## config.mk

```make
export PLATFORM = ihp-sg13g2
export DESIGN_NAME = block_byte_merger_flat
export DESIGN_NICKNAME = d
export VERILOG_FILES = /design/src/rtl/block_byte_merger_if.sv /design/src/rtl/block_byte_merger.sv /design/src/flat_wrapper.sv
export SDC_FILE = /design/constraint.sdc
export NUM_CORES = 1
export LEC_CHECK = 0
export ABC_AREA = 1
export BUFFER_PORTS_ARGS = -buffer_cell sg13g2_buf_4
export CORE_ASPECT_RATIO = 2
export CORE_UTILIZATION = 58
export CTS_BUF_LIST = sg13g2_buf_8
export DETAILED_ROUTE_END_ITERATION = 10
export GPL_TIMING_DRIVEN = 0
export PLACE_DENSITY = 0.92
export SYNTH_ARGS = -nofsm -noshare
export SYNTH_HDL_FRONTEND = slang
export SYNTH_SLANG_ARGS = --single-unit
```

## constraint.sdc

```tcl
create_clock -name clk -period 3.2 [get_ports clk]
set_input_delay 0.16 -clock clk [delete_from_list [all_inputs] [get_ports clk]]
set_output_delay 0.16 -clock clk [all_outputs]
set_load 0.03 [all_outputs]
```

## src/rtl/block_byte_merger_if.sv

```systemverilog
// rtl/block_byte_merger_if.sv - handshake bundle for block_byte_merger
//   load_*  : line capture request from producer (load_ready back)
//   wr_*    : byte write into held line (wr_ready back)
//   flush   : request to emit the merged line
//   out_*   : merged line, per-byte written mask, consumer out_ready
//   dirty   : OR of out_mask
interface block_byte_merger_if;
    logic         load_valid;
    logic [511:0] load_block;
    logic         load_ready;
    logic         wr_valid;
    logic [5:0]   wr_offset;
    logic [7:0]   wr_byte;
    logic         wr_ready;
    logic         flush;
    logic         out_valid;
    logic [511:0] out_block;
    logic [63:0]  out_mask;
    logic         out_ready;
    logic         dirty;

    modport master (
        output load_valid, load_block, wr_valid, wr_offset, wr_byte, flush, out_ready,
        input  load_ready, wr_ready, out_valid, out_block, out_mask, dirty
    );

    modport slave (
        input  load_valid, load_block, wr_valid, wr_offset, wr_byte, flush, out_ready,
        output load_ready, wr_ready, out_valid, out_block, out_mask, dirty
    );
endinterface

```

## src/rtl/block_byte_merger.sv

```systemverilog
// rtl/block_byte_merger.sv - 64-byte line buffer with byte-granular merge and drain
//   clk     : sole clock, rising edge
//   reset_n : asynchronous active-low reset
//   bus     : block_byte_merger_if.slave (load, byte write, flush, drain handshakes)
module block_byte_merger (
    input  logic                      clk,
    input  logic                      reset_n,
    block_byte_merger_if.slave        bus
);

    typedef enum logic [1:0] {
        IDLE  = 2'd0,
        HOLD  = 2'd1,
        DRAIN = 2'd2
    } state_t;

    state_t       state;
    logic [511:0] line_q;
    logic [63:0]  mask_q;
    logic         load_ready_q;
    logic         wr_ready_q;
    logic         out_valid_q;

    // Byte k sits at bits [8k+7:8k]; offset[5:3] picks the 64-bit word and
    // offset[2:0] the byte inside it, so the low bit index is simply offset*8.
    logic [8:0]   wr_lsb;
    assign wr_lsb = {bus.wr_offset, 3'b000};

    always_ff @(posedge clk or negedge reset_n) begin
        if (!reset_n) begin
            state        <= IDLE;
            line_q       <= '0;
            mask_q       <= '0;
            load_ready_q <= 1'b1;
            wr_ready_q   <= 1'b0;
            out_valid_q  <= 1'b0;
        end else begin
            case (state)
                IDLE: begin
                    if (bus.load_valid) begin
                        line_q       <= bus.load_block;
                        mask_q       <= '0;
                        state        <= HOLD;
                        load_ready_q <= 1'b0;
                        wr_ready_q   <= 1'b1;
                    end
                end
                HOLD: begin
                    // A write coinciding with flush still lands, so the byte is
                    // already in the line when out_valid first rises.
                    if (bus.wr_valid) begin
                        line_q[wr_lsb +: 8]   <= bus.wr_byte;
                        mask_q[bus.wr_offset] <= 1'b1;
                    end
                    if (bus.flush) begin
                        state       <= DRAIN;
                        wr_ready_q  <= 1'b0;
                        out_valid_q <= 1'b1;
                    end
                end
                DRAIN: begin
                    // Line contents are kept after the transfer; only the mask
                    // is cleared so dirty drops with out_valid.
                    if (bus.out_ready) begin
                        state        <= IDLE;
                        mask_q       <= '0;
                        out_valid_q  <= 1'b0;
                        load_ready_q <= 1'b1;
                    end
                end
                default: begin
                    state        <= IDLE;
                    mask_q       <= '0;
                    load_ready_q <= 1'b1;
                    wr_ready_q   <= 1'b0;
                    out_valid_q  <= 1'b0;
                end
            endcase
        end
    end

    assign bus.load_ready = load_ready_q;
    assign bus.wr_ready   = wr_ready_q;
    assign bus.out_valid  = out_valid_q;
    assign bus.out_block  = line_q;
    assign bus.out_mask   = mask_q;
    assign bus.dirty      = |mask_q;

endmodule

```

## src/flat_wrapper.sv

```systemverilog
// flat-port wrapper written by rule: the top's interface ports become plain ports
module block_byte_merger_flat 
  (clk, reset_n, bus_load_valid, bus_load_block, bus_wr_valid, bus_wr_offset, bus_wr_byte, bus_flush, bus_out_ready, bus_load_ready, bus_wr_ready, bus_out_valid, bus_out_block, bus_out_mask, bus_dirty);
  block_byte_merger_if bus_i ();
  input  logic clk;
  input  logic reset_n;
  input wire logic [$bits(bus_i.load_valid)-1:0] bus_load_valid;
  input wire logic [$bits(bus_i.load_block)-1:0] bus_load_block;
  input wire logic [$bits(bus_i.wr_valid)-1:0] bus_wr_valid;
  input wire logic [$bits(bus_i.wr_offset)-1:0] bus_wr_offset;
  input wire logic [$bits(bus_i.wr_byte)-1:0] bus_wr_byte;
  input wire logic [$bits(bus_i.flush)-1:0] bus_flush;
  input wire logic [$bits(bus_i.out_ready)-1:0] bus_out_ready;
  output wire logic [$bits(bus_i.load_ready)-1:0] bus_load_ready;
  output wire logic [$bits(bus_i.wr_ready)-1:0] bus_wr_ready;
  output wire logic [$bits(bus_i.out_valid)-1:0] bus_out_valid;
  output wire logic [$bits(bus_i.out_block)-1:0] bus_out_block;
  output wire logic [$bits(bus_i.out_mask)-1:0] bus_out_mask;
  output wire logic [$bits(bus_i.dirty)-1:0] bus_dirty;
  assign bus_i.load_valid = bus_load_valid;
  assign bus_i.load_block = bus_load_block;
  assign bus_i.wr_valid = bus_wr_valid;
  assign bus_i.wr_offset = bus_wr_offset;
  assign bus_i.wr_byte = bus_wr_byte;
  assign bus_i.flush = bus_flush;
  assign bus_i.out_ready = bus_out_ready;
  assign bus_load_ready = bus_i.load_ready;
  assign bus_wr_ready = bus_i.wr_ready;
  assign bus_out_valid = bus_i.out_valid;
  assign bus_out_block = bus_i.out_block;
  assign bus_out_mask = bus_i.out_mask;
  assign bus_dirty = bus_i.dirty;
  block_byte_merger u_core (.clk(clk), .reset_n(reset_n), .bus(bus_i));
endmodule
```

==> flow_metrics.tcl, run 1 <==
set metrics [dict create \
    dr.pass1.iters 6 \
    syn_inst 4401 \
    via_per_inst 7.50 \
    start_util_pct 58.7 \
    yosysSeqAreaShare_pct 44.6 \
    wl_per_cell_um 46.8 \
    ys_types 30 \
    dp_hpwl_um 220000 \
    status "finished with violations" \
    cp-end-kind "flip-flop" \
    slew_viol_final 0 \
    place_congestion 0.642 \
    rows 123 \
    path_class "reg2reg" \
    synthFlopType "dfrbpq_1" \
    synth_area_um2 63800 \
    crit_buf_inv 12 \
    clockBufferDepth 3 \
    drv_fanout 1 \
    fin_total_pwr_mw 41.5 \
    finalWorstSetupSlack_ns 0.208 \
    clockRootBuffer "buf_8" \
    critPathMaxFanout 8 \
    dr_wl_metal3_um 111000 \
    crit_slowest_cell "dlygate4sd3_1" \
    num_tap_cells 0 \
    slew-limit-headroom_pct 68.9 \
    hold_viol_final 0 \
    max_stage_delay_ns 0.44 \
    vias 47167 \
    syn_avg_cell_area_um2 14.5 \
    path_clk_slew_ns 0.04 \
    grt_setup_unrepaired "false" \
    num_antenna_cells 0 \
    fin_util_pct 81.8 \
    syn-num-nets 4933 \
    min_to "u_core.bus.out_block[476]" \
    fin_nets 6810 \
    peakVddDrop_mv 15.7 \
    worst_slew_pin_slew_ns 0.781 \
    min_from "bus_load_block[476]" \
    antenna_found_initial 1 \
    grt_pass1_wl_um 387000 \
    cap_violations 0 \
    rrSetupSlack_ns 0.21 \
    cts_tree "built" \
    clock_skew_ns 0.0141 \
    ys_seq_elements 581 \
    die_w_um 269 \
    drt_wl_total_um 294000 \
    cts_max_level 4 \
    portBuffers 1105 \
    clk-insertion-delay-late_ns 0.39 \
    fmax_mhz 334 \
    switchingPower_mw 16.5 \
    wl_metal4_um 64400 \
    drtIter0Drc 6917 \
    drc 0 \
    crit_chain "buf_2, inv_2, nor2_2, inv_2, buf_8, buf_2, buf_2, buf_2, buf_1, buf_1, buf_1, buf_1, a21oi_1, a22oi_1, dlygate4sd3_1" \
    critical_path.top_delay_family "buffers and inverters" \
    area_growth_syn_to_layout_pct 39.5 \
    ant_nets 0 \
    cts_num_sinks 581 \
    crit_required_ns 3.45 \
    core_area_um2 109000 \
    leakagePower_nw 2150 \
    cp.arrival_ns 3.24 \
    ys_warn_count 1 \
    worstHoldPathCells 3 \
    cts_setup_buffers 0 \
    power.density_nw_per_um2 467 \
    grt_pass1_vias 41622 \
    period_share_pct 93.5 \
    p_clk_share_pct 10.6 \
    switching_share_pct 39.8 \
    reg2reg_to "u_core.bus.out_block[384]" \
    violations "fanout limit" \
    grt_max_degree 17 \
    pwr-share-seq_pct 38.4 \
    cts_made_buffers 90 \
    combPwrFrac_pct 51.0 \
    dpl_worst_slack_ns 0.164 \
    wl_metal2_um 115000 \
    globalRouteOverflowTotal 0 \
    fp.dieH_um 504 \
    period_needed_ns 2.99 \
    reg2reg_from "u_core.state[0]" \
    rr_worst_depth 15 \
    layout-drive-gt1-share_pct 28.9 \
    cp-start-kind "flip-flop" \
    io_pins 1112 \
    hold_path.class "in2reg" \
    p_int_mw 25.0 \
    die_area_um2 136000 \
    setup_viol 0 \
    grt.total_usage_pct 26.5 \
]
cells by family after synthesis:
| logic type | synth area share, % |
|---|---|
| simple gates | 35.3 |
| compound gates | 8.76 |
| flops | 44.6 |
| buf+inv | 11.3 |
through the flow:
stage	instance area, um2	hold WS (ns)	std cells	setup TNS (ns)
after floorplan	63800	0.257	4401	0
after global placement	79800	0.279	5506	-448.93
after detailed placement	83200	0.281	5978	0
after CTS	88800	0.000675	6276	0
after global routing	88900	-0.0101	6286	0
final	88900	0.0430	6286	0
Yosys cell counts (27+ instances only):
cell,n,area [um2]
nor3_2,73,1190
nand4_1,28,305
buf_2,149,1350
buf_4,100,1450
a21oi_1,472,4280
a22oi_1,97,1050
nor2b_1,183,1660
nor3_1,288,2610
nor2b_2,46,584
nand2_2,64,697
buf_8,75,1770
dfrbpq_1,581,28500
inv_1,157,855
nand3_1,601,5450
nand2b_1,155,1410
nor2_1,556,4040
o21ai_1,28,254
nand2_1,483,3510
inv_2,27,196
buf_1,142,1030
nand2b_2,43,624
registers in the layout (all words and copies together), names as in the netlist:
name                   count
u_core.bus.load_ready      1
u_core.bus.out_block     512
u_core.bus.out_mask       64
u_core.bus.out_valid       1
u_core.bus.wr_ready        1
u_core.state               2
layout by cell type, fill, tap and decap left out, drive strengths merged, types with 28 or more instances in the layout:
cell | synthesis | routed
nor2 | 573 | 573
nor2b | 229 | 229
dfrbpq | 581 | 581
nor3 | 361 | 361
nand2 | 547 | 547
dlygate4sd3 | 0 | 208
buf | 477 | 2151
a22oi | 97 | 97
nand4 | 28 | 28
a21oi | 472 | 472
o21ai | 28 | 28
nand2b | 198 | 198
nand3 | 601 | 601
inv | 190 | 193
power groups by stage:
stage	Sequential (mW)	Combinational, mW	Clock (mW)
after global routing	16.0	21.9	4.48
after detailed placement	15.7	19.5	0
final	15.9	21.2	4.39
after global placement	15.8	18.0	0
after floorplan	18.3	7.82	0
after CTS	15.7	19.9	4.13
layer usage:
metal / vias to the layer above / share of wire [%] / track usage, %
Metal1: 18813 / - / -
Metal2: 22078 / 39 / 61.8
Metal3: 5717 / 38 / 35.1
Metal4: 559 / 22 / 12.8
Metal5: - / 1.2 / 0.165
worst max-delay path by stage:
| stage | startpoint | to | slack, ns | cells after the start |
|---|---|---|---|---|
| finish | u_core.state[0] | u_core.bus.out_block[384] | 0.21 | 15 |
| global route | u_core.state[0] | u_core.bus.out_block[390] | 0.17 | 15 |
| CTS | u_core.state[0] | u_core.bus.out_block[128] | 0.02 | 15 |
| detailed placement | u_core.state[0] | u_core.bus.out_block[438] | 0.16 | 17 |
| global placement | reset_n | u_core.bus.out_block[22] | -1.26 | 1 |
| floorplan | bus_wr_offset[0] | u_core.bus.out_block[264] | 1.85 | 15 |
area by class of cell:
class,instances,area [um2]
sequential,581,28500
buffer,477,6100
fill,3757,19700
inverter,190,1130
clock inverter,3,16.3
timing repair buffer,1785,22900
clock buffer,97,2290
multi-input combinational,3153,28100
worst reg2reg max path: cells and delay by family, from the launching register on:
kind / cells / stage delay [ns]
compound gates: 2 / 0.24
simple gates: 1 / 0.07
buf+inv: 12 / 2.38
flops: 1 / 0.18
repair_timing:
action | 4_1_cts | 5_1_grt
resized for setup | 0 | 3
endpoints found under the setup margin | 0 | 29
hold buffers | 198 | 10
hold endpoints to repair | 191 | 10
(Power assumes the default switching activity.)
==> inputs of run 2 (changes only) <==
Settings changed: ABC_CLOCK_PERIOD_IN_PS from default to 3200, CORE_AREA from default to 18 18 361 364, CORE_ASPECT_RATIO 2 to default, CORE_UTILIZATION 58 to default, DIE_AREA from default to 0 0 379 382, PLACE_DENSITY 0.92 to 0.87.
==> run 2 against run 1 <==
  * The flow still finishes with violations (fanout limit)
  * Clock skew grew 0.0031 ns
  * Combinational power about the same
  * Flip-flop and latch count unchanged
  * Critical path depth unchanged
  * Highest routed layer unchanged
  * Global-route usage fell by 1.8 points
==> flow_metrics.tcl, run 2 (same netlist as run 1, synthesis figures left out) <==
set metrics [dict create \
    setup_viol 0 \
    period_share_pct 94.7 \
    cts_made_buffers 90 \
    crit_chain "buf_2, inv_2, nor2_2, inv_2, buf_8, buf_1, buf_2, buf_1, buf_1, buf_1, buf_1, buf_1, a21oi_1, a22oi_1, dlygate4sd3_1" \
    critPathMaxFanout 8 \
    die_area_um2 145000 \
    portBuffers 1105 \
    antenna_found_initial 2 \
    slew_viol_final 0 \
    io_pins 1112 \
    crit_buf_inv 12 \
    fin_util_pct 76.1 \
    cts_hold_buf 220 \
    slew-limit-headroom_pct 75.4 \
    power.density_nw_per_um2 460 \
    fp.dieH_um 382 \
    max_stage_delay_ns 0.40 \
    status "finished with violations" \
    fin_nets 6858 \
    globalRouteOverflowTotal 0 \
    rrSetupSlack_ns 0.17 \
    mostFrequentLayoutCell "buf_4" \
    cp-end-kind "flip-flop" \
    crit_slowest_cell "dlygate4sd3_1" \
    cap_violations 0 \
    largest_reg_flops 512 \
    grt_setup_unrepaired "false" \
    grt_max_degree 17 \
    cpMostUsedCell "buf_1" \
    path_class "reg2reg" \
    clk-insertion-delay-late_ns 0.39 \
    cts_num_sinks 581 \
    stdcell_area_um2 89700 \
    die_w_um 379 \
    area_growth_syn_to_layout_pct 40.7 \
    ant_nets 0 \
    cp-start-kind "flip-flop" \
    vias 45668 \
    grt.total_usage_pct 24.6 \
    hold_viol_final 0 \
    cts_resized 0 \
    cp.arrival_ns 3.30 \
    layout-drive-gt1-share_pct 28.7 \
    leakagePower_nw 2620 \
    critical_path.top_delay_family "buffers and inverters" \
    num_tap_cells 0 \
    finalWorstSetupSlack_ns 0.170 \
    final_cell_mix "buf_4, buf_1, nand3_1" \
    wl_per_cell_um 45.7 \
    clockBufferDepth 3 \
    placed_cell_area_um2 83200 \
    fmax_mhz 330 \
    via_per_inst 7.21 \
    hold_path.class "in2reg" \
    period_needed_ns 3.03 \
    start_util_pct 54.1 \
    core_area_um2 118000 \
    worst_slew_pin_slew_ns 0.616 \
    dpl_worst_slack_ns 0.291 \
    drc 0 \
    drtIter0Drc 5898 \
    peakVddDrop_mv 19.7 \
    drv_fanout 1 \
    cts_tree "built" \
    clock_skew_ns 0.0172 \
    cts_setup_buffers 0 \
    drt_wl_total_um 290000 \
    dr.pass1.iters 6 \
    crit_required_ns 3.47 \
    cts_max_level 4 \
    grt_pass1_vias 41480 \
    clockRootBuffer "buf_8" \
    violations "fanout limit" \
    num-fill-cells 4809 \
    path_clk_slew_ns 0.03 \
    rows 91 \
    grt_pass1_wl_um 387000 \
    dp_hpwl_um 224000 \
    place_congestion 0.643 \
]
-- run 2: power by group --
group / internal (mW) / switching (mW)
Combinational: 8.37 / 12.5
Clock: 2.24 / 2.15
Sequential: 14.4 / 1.50
Total: 25.1 / 16.2
-- run 2: path summary, 6_finish.rpt --
check | depth (start not counted) | end | start
worst min register to register | 2 | u_core.bus.out_block[46] | u_core.bus.out_block[46]
worst max-delay path | 15 | u_core.bus.out_block[385] | u_core.state[0]
min in group asynchronous | 3 | u_core.bus.out_block[95] | reset_n
max in group asynchronous | 8 | u_core.bus.out_block[73] | reset_n
worst min-delay path | 5 | u_core.bus.out_block[23] | bus_load_block[23]
worst max register to register | 15 | u_core.bus.out_block[385] | u_core.state[0]
-- run 2: area by class of cell --
type	instances	area [um2]	share of cell area, %
timing repair buffer	1833	23600	26.3
buffer	477	6100	6.80
inverter	190	1130	1.26
antenna	2	10.9	0.0121
clock buffer	97	2290	2.55
sequential	581	28500	31.7
multi-input combinational	3153	28100	31.3
clock inverter	2	12.7	0.0142
-- run 2: routing by layer --
layer	vias to the layer above	wire [um]	GRT usage, %
Metal5	-	4630	0.665
Metal4	386	48300	8.01
Metal3	4894	119000	37.0
Metal2	21463	117000	55.1
Metal1	18925	-	-
-- run 2: worst reg2reg max path, stage by stage (launching register included) --
cell	delay, ns
dfrbpq_1	0.17
buf_2	0.09
inv_2	0.06
nor2_2	0.08
inv_2	0.06
buf_8	0.09
buf_1	0.32
buf_2	0.18
buf_1	0.32
buf_1	0.20
buf_1	0.24
buf_1	0.19
buf_1	0.25
a21oi_1	0.16
a22oi_1	0.10
dlygate4sd3_1	0.40
-- run 2: metrics by stage --
| stage | hold slack (ns) | power [mW] | setup TNS [ns] | std cells |
|---|---|---|---|---|
| 2_1_floorplan | 0.257 | 26.2 | 0 | 4401 |
| 3_3_place_gp | 0.279 | 34.0 | -466.42 | 5506 |
| 3_5_place_dp | 0.282 | 35.3 | 0 | 5980 |
| 4_1_cts | 0.00129 | 39.8 | 0 | 6299 |
| 5_1_grt | -0.00570 | 42.4 | 0 | 6334 |
| 6_report | 0.0605 | 41.3 | 0 | 6335 |
